--- src/rtl/uart_tx_arbiter.sv ---
// uart_tx_arbiter: round-robin packet arbiter feeding one byte-wide UART, with sync prefix and tx_done watchdog
module uart_tx_arbiter #(
  parameter logic [7:0] SYNC_BYTE      = 8'hA5,
  parameter bit         SYNC_EN        = 1'b1,
  parameter int         TIMEOUT_CYCLES = 2000000
) (
  input  logic       clk,
  input  logic       reset_n,
  input  logic       a_valid,
  input  logic [7:0] a_data,
  input  logic       a_last,
  output logic       a_ready,
  input  logic       b_valid,
  input  logic [7:0] b_data,
  input  logic       b_last,
  output logic       b_ready,
  input  logic       tx_done,
  output logic [7:0] uart_din,
  output logic       uart_tx_start,
  output logic [1:0] grant,
  output logic       busy,
  output logic       tx_timeout,
  input  logic       err_clr
);
  localparam int CW = $clog2(TIMEOUT_CYCLES);
  typedef enum logic [1:0] {IDLE, WAIT_SYNC, SEND, WAIT_DATA} state_t;
  state_t          state_q, state_d;
  logic [1:0]      grant_q, grant_d;
  logic            ptr_b_q, ptr_b_d;
  logic            last_q, last_d;
  logic [7:0]      din_q, din_d;
  logic            start_q, start_d;
  logic            timeout_q, timeout_d;
  logic [CW-1:0]   cnt_q, cnt_d;
  logic            in_wait, expire, done, pick_b, sel_valid, sel_last;
  logic [7:0]      sel_data;
  always_comb begin
    in_wait   = (state_q == WAIT_SYNC) || (state_q == WAIT_DATA);
    expire    = in_wait && (cnt_q == CW'(TIMEOUT_CYCLES - 1));
    done      = in_wait && (tx_done || expire);
    pick_b    = b_valid && (!a_valid || !ptr_b_q);
    sel_valid = grant_q[1] ? b_valid : a_valid;
    sel_data  = grant_q[1] ? b_data : a_data;
    sel_last  = grant_q[1] ? b_last : a_last;
    state_d   = state_q;
    grant_d   = grant_q;
    ptr_b_d   = ptr_b_q;
    last_d    = last_q;
    din_d     = din_q;
    start_d   = 1'b0;
    timeout_d = (timeout_q && !err_clr) || (expire && !tx_done);
    cnt_d     = in_wait ? cnt_q + CW'(1) : cnt_q;
    case (state_q)
      IDLE: if (a_valid || b_valid) begin
        grant_d = pick_b ? 2'b10 : 2'b01;
        if (SYNC_EN) begin
          state_d = WAIT_SYNC;
          start_d = 1'b1;
          din_d   = SYNC_BYTE;
          cnt_d   = '0;
        end else begin
          state_d = SEND;
        end
      end
      WAIT_SYNC: if (done) state_d = SEND;
      SEND: if (sel_valid) begin
        state_d = WAIT_DATA;
        start_d = 1'b1;
        din_d   = sel_data;
        last_d  = sel_last;
        cnt_d   = '0;
      end
      WAIT_DATA: if (done) begin
        state_d = last_q ? IDLE : SEND;
        grant_d = last_q ? 2'b00 : grant_q;
        ptr_b_d = last_q ? grant_q[1] : ptr_b_q;
      end
      default: state_d = IDLE;
    endcase
  end
  always_ff @(posedge clk or negedge reset_n) begin
    if (!reset_n) begin
      state_q   <= IDLE;
      grant_q   <= 2'b00;
      ptr_b_q   <= 1'b1;
      last_q    <= 1'b0;
      din_q     <= 8'h00;
      start_q   <= 1'b0;
      timeout_q <= 1'b0;
      cnt_q     <= '0;
    end else begin
      state_q   <= state_d;
      grant_q   <= grant_d;
      ptr_b_q   <= ptr_b_d;
      last_q    <= last_d;
      din_q     <= din_d;
      start_q   <= start_d;
      timeout_q <= timeout_d;
      cnt_q     <= cnt_d;
    end
  end
  assign a_ready       = (state_q == SEND) && grant_q[0];
  assign b_ready       = (state_q == SEND) && grant_q[1];
  assign uart_din      = din_q;
  assign uart_tx_start = start_q;
  assign grant         = grant_q;
  assign busy          = state_q != IDLE;
  assign tx_timeout    = timeout_q;
endmodule

--- config.mk ---
export PLATFORM = ihp-sg13g2
export DESIGN_NAME = uart_tx_arbiter
export DESIGN_NICKNAME = d
export VERILOG_FILES = /design/src/rtl/uart_tx_arbiter.sv
export SDC_FILE = /design/constraint.sdc
export NUM_CORES = 1
export LEC_CHECK = 0
export BUFFER_PORTS_ARGS = -buffer_cell sg13g2_buf_4
export CORE_AREA = 35 35 114 117
export CTS_BUF_LIST = sg13g2_buf_2 sg13g2_buf_4 sg13g2_buf_8
export CTS_CLUSTER_SIZE = 5
export DETAILED_ROUTE_END_ITERATION = 16
export DIE_AREA = 0 0 149 152
export GPL_ROUTABILITY_DRIVEN = 0
export PLACE_DENSITY_LB_ADDON = 0.12
export SYNTH_ARGS = -nofsm -noshare
export SYNTH_HDL_FRONTEND = slang
export SYNTH_SLANG_ARGS = --single-unit
--- constraint.sdc ---
create_clock -name clk -period 2.5 [get_ports clk]
set_input_delay 0.375 -clock clk [delete_from_list [all_inputs] [get_ports clk]]
set_output_delay 0.375 -clock clk [all_outputs]
set_load 0.1 [all_outputs]
== Word-level counts from Yosys, hierarchy flattened ==
Index checks and enable logic that the tools add are counted.

* Bits in registers: 37
* Output and inout bits: 15
* Word-level logic and storage cells: 67

* Add/sub/neg operators: 1
* Eq/ne operators: 9
* Muxes and demuxes: 24
* Reductions and logical operators: 25

{| class="wikitable"
|+ Operators by type and width
! cell !! number
|-
| $mux 21 || 3
|-
| $pmux 21 s2 || 1
|-
| $mux 8 || 3
|-
| $add 21x1->21 const B || 1
|-
| $eq 21x21->1 const B || 1
|-
| $mux 2 || 9
|-
| $pmux 8 s2 || 1
|-
| $ne 2x2->1 const B || 5
|-
| $pmux 2 s4 || 1
|-
| $reduce_and 4->1 || 2
|-
| $logic_and 1x1->1 || 7
|-
| $reduce_and 3->1 || 2
|-
| $reduce_bool 2->1 || 3
|-
| $logic_or 1x1->1 || 5
|-
| $eq 2x2->1 const B || 2
|-
| $logic_not 1->1 || 4
|-
| $mux 1 || 4
|-
| $pmux 2 s2 || 1
|-
| $eq 2x1->1 const B || 1
|-
| $logic_not 2->1 || 1
|-
| $pmux 1 s2 || 1
|-
| $reduce_and 2->1 || 1
|}

== Longest topological paths before layout ==
Gate-level depths: netlist of the first run.

* Word-level depth: 7
* Mapped depth: 8
* Depth with buffers taken out: 5

== Least setup slack after synthesis of the first run ==
No wires, ideal clock.

* Path kind: register to output
* Start: register grant_q[1] (netlist: grant[1])
* End: output b_ready
* Data arrival time: 1084 ps
* Required time: 2125 ps
* Slack: 1041 ps
* Cell stages (with the launch flop): 3
* Path buffers: 1
* Path through: dfrbpq_1 -> buf_1 -> and2_1

* Cells in the longest elaborated chain, start to end: 1

{| class="wikitable"
|+ RTL lines
! what !! RTL line !! RTL
|-
| from (decl) || 28 || <nowiki>logic [1:0] grant_q, grant_d;</nowiki>
|-
| from (signal assigned) || 93 || <nowiki>grant_q <= grant_d;</nowiki>
|-
| $logic_and 1x1->1 || 103 || <nowiki>assign b_ready = (state_q == SEND) && grant_q[1];</nowiki>
|-
| to (decl) || 16 || <nowiki>output logic b_ready,</nowiki>
|}

Every way passes these cells.

== Worst setup path in the final report of the first run ==
* Start: register state_q[0]
* End: output b_ready

* Cells in the longest elaborated chain, start to end: 2

{| class="wikitable"
|+ RTL lines
! what !! RTL line !! RTL
|-
| from (decl) || 27 || <nowiki>state_t state_q, state_d;</nowiki>
|-
| from (signal assigned) || 92 || <nowiki>state_q <= state_d;</nowiki>
|-
| $eq 2x2->1 || 103 ||
|-
| $logic_and 1x1->1 || 103 ||
|}

Every way passes these cells.

==> flow_summary.ini, run 1 <==
[cts]
clk_latency_ps = 220
postCtsSetupRepairBufs = 0
cts_buffers = 9
htree_levels = 3
clk_pin_slew_ps = 40
root_buffer = buf_4
cts_tree = done
clock_tree.buffer_depth = 2
cts_hold_buf = 0
cts.sinks = 37
cts_resized = 0

[drt]
wl_per_cell_um = 25.44
postRouteAntennaNets = 0
drtPass1Iterations = 4
drt_iter0_drc = 113
drc = 0
wirelength_mm = 7.098
num_vias = 1690
via_per_inst = 6.057

[timing]
maxSlewHeadroom_pct = 85.69
timing.fmax_ghz = 0.6457
min_period_ps = 1549
finalSetupViolCount = 0
rsz0062_at_grt = false
maxSlewViolCount = 0
hold_viol = 0
fin_tns_setup_ps = 0
drv_fanout = 0
fin_skew_ps = 3.531
worstMarginPinSlew_ps = 358.8
finalCritPeriodShare_pct = 61.94

[placement]
dp_hpwl_mm = 5.720
port_buffers = 38
dp.cells = 267
dpl_cell_area_um2 = 4318

[finish]
final_nets = 302
drive_above_1_share_pct = 17.92
stdcell_count = 279
antenna_cells = 0
fin_area_um2 = 4465
syn2layout_area_growth_pct = 18.72

[global_routing]
grt_pass1_wl_mm = 10.67
grt_max_degree = 9
grt_pass1_vias = 1707
track_usage_pct = 4.212
antenna_found_initial = 0
gr-total-overflow = 0

[run]
max_cap_viol_count = 0

[worst_setup_path]
slowest_delay_ps = 180
path_class = reg2out
cp.arrival_ps = 1170
cp_common_cell = buf_1
crit_fanout = 8
crit_slowest_cell = dfrbpq_1
path_cells = buf_1 -> buf_1 -> nor2_1 -> and2_1 -> buf_4
worstReg2RegStart = cnt_q[0]
rrSetupSlack_ps = 1040
cp-startpoint = state_q[0]
cp_data_required_time_ps = 2120
critPathCaptureType = output pin
start_kind = register

[die]
taps = 0
core_area_um2 = 5951
die_area_um2 = 22650
rows = 20
initial_core_util_pct = 63.20
die_w_um = 149
die_h_um = 152
pin_count = 39

[power_and_ir_drop]
total_power_mw = 2.194
p_leak_nw = 122.0
cellPowerDensity_nw_per_um2 = 491.4
max-vdd-ir-drop_uv = 1747

[yosys]
synthMuxAreaShare_pct = 11.58
syn_area_per_cell_um2 = 16.87
ys_warn_count = 1
netlist_area_um2 = 3761
synth_area_leader_cell = dfrbpq_1
synth-simple-area-share_pct = 24.17
synth_comb_area_leader = simple AND/OR/NAND/NOR gates
synth_most_common_cell = dfrbpq_1
synth_nets = 247
syn_inst = 223
ys_seq_area_share_pct = 48.19
synth.distinct_cells = 29
ys.flop_type = dfrbpq_1
synth_seq_cells = 37
synth_top_area_share_pct = 48.19
synth_commonest_cells = 37 x dfrbpq_1, 24 x mux2_1, 20 x nand2_1
synth_area_leaders = dfrbpq_1 48%, mux2_1 12%, a21oi_1 4.1%, nand3_1 4.1%, nand2_1 3.9%
synth_xor_area_share_pct = 1.544
synth_compound_area_share_pct = 8.922

[min_path]
min_from = tx_done
hold_class = in2reg

[run_status]
status = finished, final reports clean
worst paths after layout:
kind / to / depth (start not counted)
setup / recovery: b_ready / 5
setup reg to reg: cnt_q[18] / 6
min in group asynchronous: state_q[1] / 1
hold reg to reg: uart_din[2] / 1
hold / removal: ptr_b_q / 2
max in group asynchronous: cnt_q[20] / 4
cell usage in the layout, fill, tap and decap left out, types with 2 or more instances in the layout:
cell type and instances:
buf_4 47, dfrbpq_1 37, mux2_1 24, nand2_1 20, buf_1 18, inv_1 17
a21oi_1 17, nand3_1 17, nor2_1 11, nand2b_1 11, and2_1 8, nand4_1 7
nor2b_1 6, nor4_1 6, a21o_1 5, a221oi_1 4, a22oi_1 3, o21ai_1 3
xnor2_1 3, or4_1 3, nor3_1 3, or2_1 2
metrics by stage:
| step | worst slack (ps) | util [%] | hold slack [ps] |
|---|---|---|---|
| 2_1_floorplan | 1041 | - | 290.7 |
| 3_3_place_gp | 1045 | 72.56 | 311.0 |
| 3_5_place_dp | 1011 | 72.56 | 312.1 |
| 4_1_cts | 933.5 | 75.03 | 315.7 |
| 5_1_grt | 853.5 | 75.03 | 310.6 |
| 6_report | 951.4 | 75.03 | 321.9 |
worst max-delay path, delay by kind of cell (launching register included):
| kind | cells | cell delay [ps] |
|---|---|---|
| buf+inv | 3 | 450 |
| simple gates | 2 | 300 |
| flops | 1 | 180 |
layer usage:
layer	vias up	wire [um]	GRT usage, %
Metal5	-	0	0
Metal4	0	37	0
Metal3	14	3500	7.410
Metal2	756	3560	9.610
Metal1	920	-	-
power breakdown:
| group | switching (mW) | internal [mW] | total (mW) |
|---|---|---|---|
| clock | 0.131 | 0.135 | 0.266 |
| combinational | 0.574 | 0.303 | 0.877 |
| sequential | 0.0629 | 0.988 | 1.05 |
| total | 0.768 | 1.43 | 2.19 |
sequential cells by signal, indices dropped and copies added, names as in the netlist:
| signal | cells |
|---|---|
| cnt_q | 21 |
| grant | 2 |
| last_q | 1 |
| ptr_b_q | 1 |
| state_q | 2 |
| tx_timeout | 1 |
| uart_din | 8 |
| uart_tx_start | 1 |
cells by family after synthesis:
kind of cell | after synthesis
AOI/OAI and AO/OA | 32
xor gates and xnor gates | 4
buffers and inverters | 27
and+or+nand+nor | 99
muxes | 24
DFF | 37
cell type report:
class,count,area [um^2]
multi-input cells,159,1738
clock buffers,9,130.6
flip-flops and latches,37,1813
clock inverters,3,16.33
fillers,268,1486
repair buffers,57,691.3
inverters,14,76.20
Power figures use the tool's default switching activity.
==> inputs of run 2 (changes only) <==
--- a/config.mk
+++ b/config.mk
@@ -6,11 +6,11 @@
 export NUM_CORES = 1
 export LEC_CHECK = 0
 export BUFFER_PORTS_ARGS = -buffer_cell sg13g2_buf_4
-export CORE_AREA = 35 35 114 117
+export CORE_AREA = 35 35 122 125
 export CTS_BUF_LIST = sg13g2_buf_2 sg13g2_buf_4 sg13g2_buf_8
 export CTS_CLUSTER_SIZE = 5
 export DETAILED_ROUTE_END_ITERATION = 16
-export DIE_AREA = 0 0 149 152
+export DIE_AREA = 0 0 157 160
 export GPL_ROUTABILITY_DRIVEN = 0
 export PLACE_DENSITY_LB_ADDON = 0.12
 export SYNTH_ARGS = -nofsm -noshare
==> constraint.sdc (replaced) <==
create_clock -name clk -period 1.4 [get_ports clk]
set_input_delay 0.21 -clock clk [delete_from_list [all_inputs] [get_ports clk]]
set_output_delay 0.21 -clock clk [all_outputs]
set_load 0.1 [all_outputs]
==> run 2 against run 1 <==
Net effect: global-route usage is 0.14 points lower; clock-buffer cell count unchanged; cell count increased by 3.2%; via count increased by 3.1%; sequential share of layout area decreased by 0.68 points; die area increased by 11%; critical path depth unchanged; flip-flop and latch count stayed put; largest cell class unchanged; highest routed layer unchanged.
==> flow_summary.ini, run 2 (synthesized netlist as in run 1, its figures left out) <==
[timing]
drv_fanout = 0
fin_skew_ps = 4.655
rsz0062_at_grt = false
maxSlewViolCount = 0
hold_slack_ps = 152.5
finalSetupViolCount = 0
setup_ws_ps = 118.3
maxSlewHeadroom_pct = 87.26
min_period_ps = 1282
fin_tns_setup_ps = 0
hold_viol = 0
timing.fmax_ghz = 0.7802
finalCritPeriodShare_pct = 91.55
worstMarginPinSlew_ps = 319.4

[power_and_ir_drop]
p_comb_share_pct = 40.2
total_power_mw = 3.939
intPower_mw = 2.559
max-vdd-ir-drop_uv = 6433
p_clk_share_pct = 12.1
switchingPower_mw = 1.380
pwr-share-seq_pct = 47.6
cellPowerDensity_nw_per_um2 = 867.4
p_sw_share_pct = 35.03
p_leak_nw = 215.5

[worst_setup_path]
cp.arrival_ps = 1390
worstReg2RegStart = cnt_q[0]
critPathCaptureType = register
path_class = reg2reg
cp_data_required_time_ps = 1510
r2r_cells = 5
rrSetupSlack_ps = 120
crit_fanout = 6
r2r-end = cnt_q[12]
crit_end = cnt_q[12]
start_kind = register
cp-startpoint = cnt_q[0]

[drt]
wl_per_cell_um = 25.18
drtPass1Iterations = 4
drc = 0
wirelength_mm = 7.251
num_vias = 1742
postRouteAntennaNets = 0
drt_iter0_drc = 67
via_per_inst = 6.049

[finish]
drive_above_1_share_pct = 18.06
final_nets = 311
largest_register = cnt_q
syn2layout_area_growth_pct = 20.74
largest_reg_flops = 21
fin_area_um2 = 4541
stdcell_count = 288
final_core_util_pct = 60.12
antenna_cells = 0
layout_common_cells = 48 x buf_4, 37 x dfrbpq_1, 26 x buf_1, 24 x mux2_1, 20 x nand2_1
layout_commonest_cell = buf_4

[die]
core_area_um2 = 7553
rows = 23
die_h_um = 160
initial_core_util_pct = 49.80
die_w_um = 157
taps = 0
die_area_um2 = 25120
pin_count = 39

[cts]
htree_levels = 3
clk_pin_slew_ps = 40
cts.sinks = 37
postCtsSetupRepairBufs = 0
clk_latency_ps = 220
cts_tree = done
clock_tree.buffer_depth = 2
cts_buffers = 9
root_buffer = buf_4

[placement]
dpl_cell_area_um2 = 4391
dp.cells = 276
place_ws_ps = 87.20
dp_hpwl_mm = 5.848
port_buffers = 38

[global_routing]
antenna_found_initial = 0
grt_pass1_wl_mm = 11.48
grt_max_degree = 9
gr-total-overflow = 0
track_usage_pct = 4.069
grt_pass1_vias = 1811

[run]
max_cap_viol_count = 0

[min_path]
hold_class = in2reg

[run_status]
status = finished, final reports clean
run 2: cell count changes in the layout (fill, tap and decap cells not counted), sizes merged:
cell  change
buf       +9
run 2: final cells by class:
| type | instances | area, um^2 |
|---|---|---|
| fill | 397 | 3012 |
| clock inverter | 3 | 16.33 |
| timing repair buffer | 66 | 763.9 |
| sequential | 37 | 1813 |
| inverter | 14 | 76.20 |
| multi-input combinational | 159 | 1742 |
| clock buffer | 9 | 130.6 |
run 2: worst max-delay path, cell delays in order (launching register included):
cell and delay (ps):
dfrbpq_1 220, nand3_1 230, nor4_2 310, buf_1 200, a22oi_1 80, a21o_1 130
run 2: per-layer routing:
layer	routed length [um]	global-route usage [%]	vias up
Metal1	-	-	942
Metal2	3696	9.271	780
Metal3	3490	7.173	20
Metal4	64	0	0
Metal5	0	0	-
run 2: worst min path at each step:
stage / from / cells after the start / end
final: tx_done / 2 / ptr_b_q
after floorplan: cnt_q[7] / 2 / cnt_q[7]
after CTS: tx_done / 2 / ptr_b_q
after global routing: tx_done / 2 / ptr_b_q
after global placement: cnt_q[7] / 2 / cnt_q[7]
after detailed placement: cnt_q[4] / 2 / cnt_q[4]
run 2: power groups by stage:
stage,sequential [mW],combinational (mW),clock (mW)
global placement,1.89,1.59,0
CTS,1.88,1.61,0.493
global route,1.89,1.70,0.533
floorplan,2.37,0.685,0
finish,1.88,1.59,0.478
detailed placement,1.89,1.59,0
run 2: repair_timing:
| action | in CTS | in global routing |
|---|---|---|
| hold buffers | 0 | 0 |
| endpoints found under the setup margin | 0 | 2 |
| endpoints found under the hold margin | 0 | 0 |
| gates resized for setup | 0 | 1 |
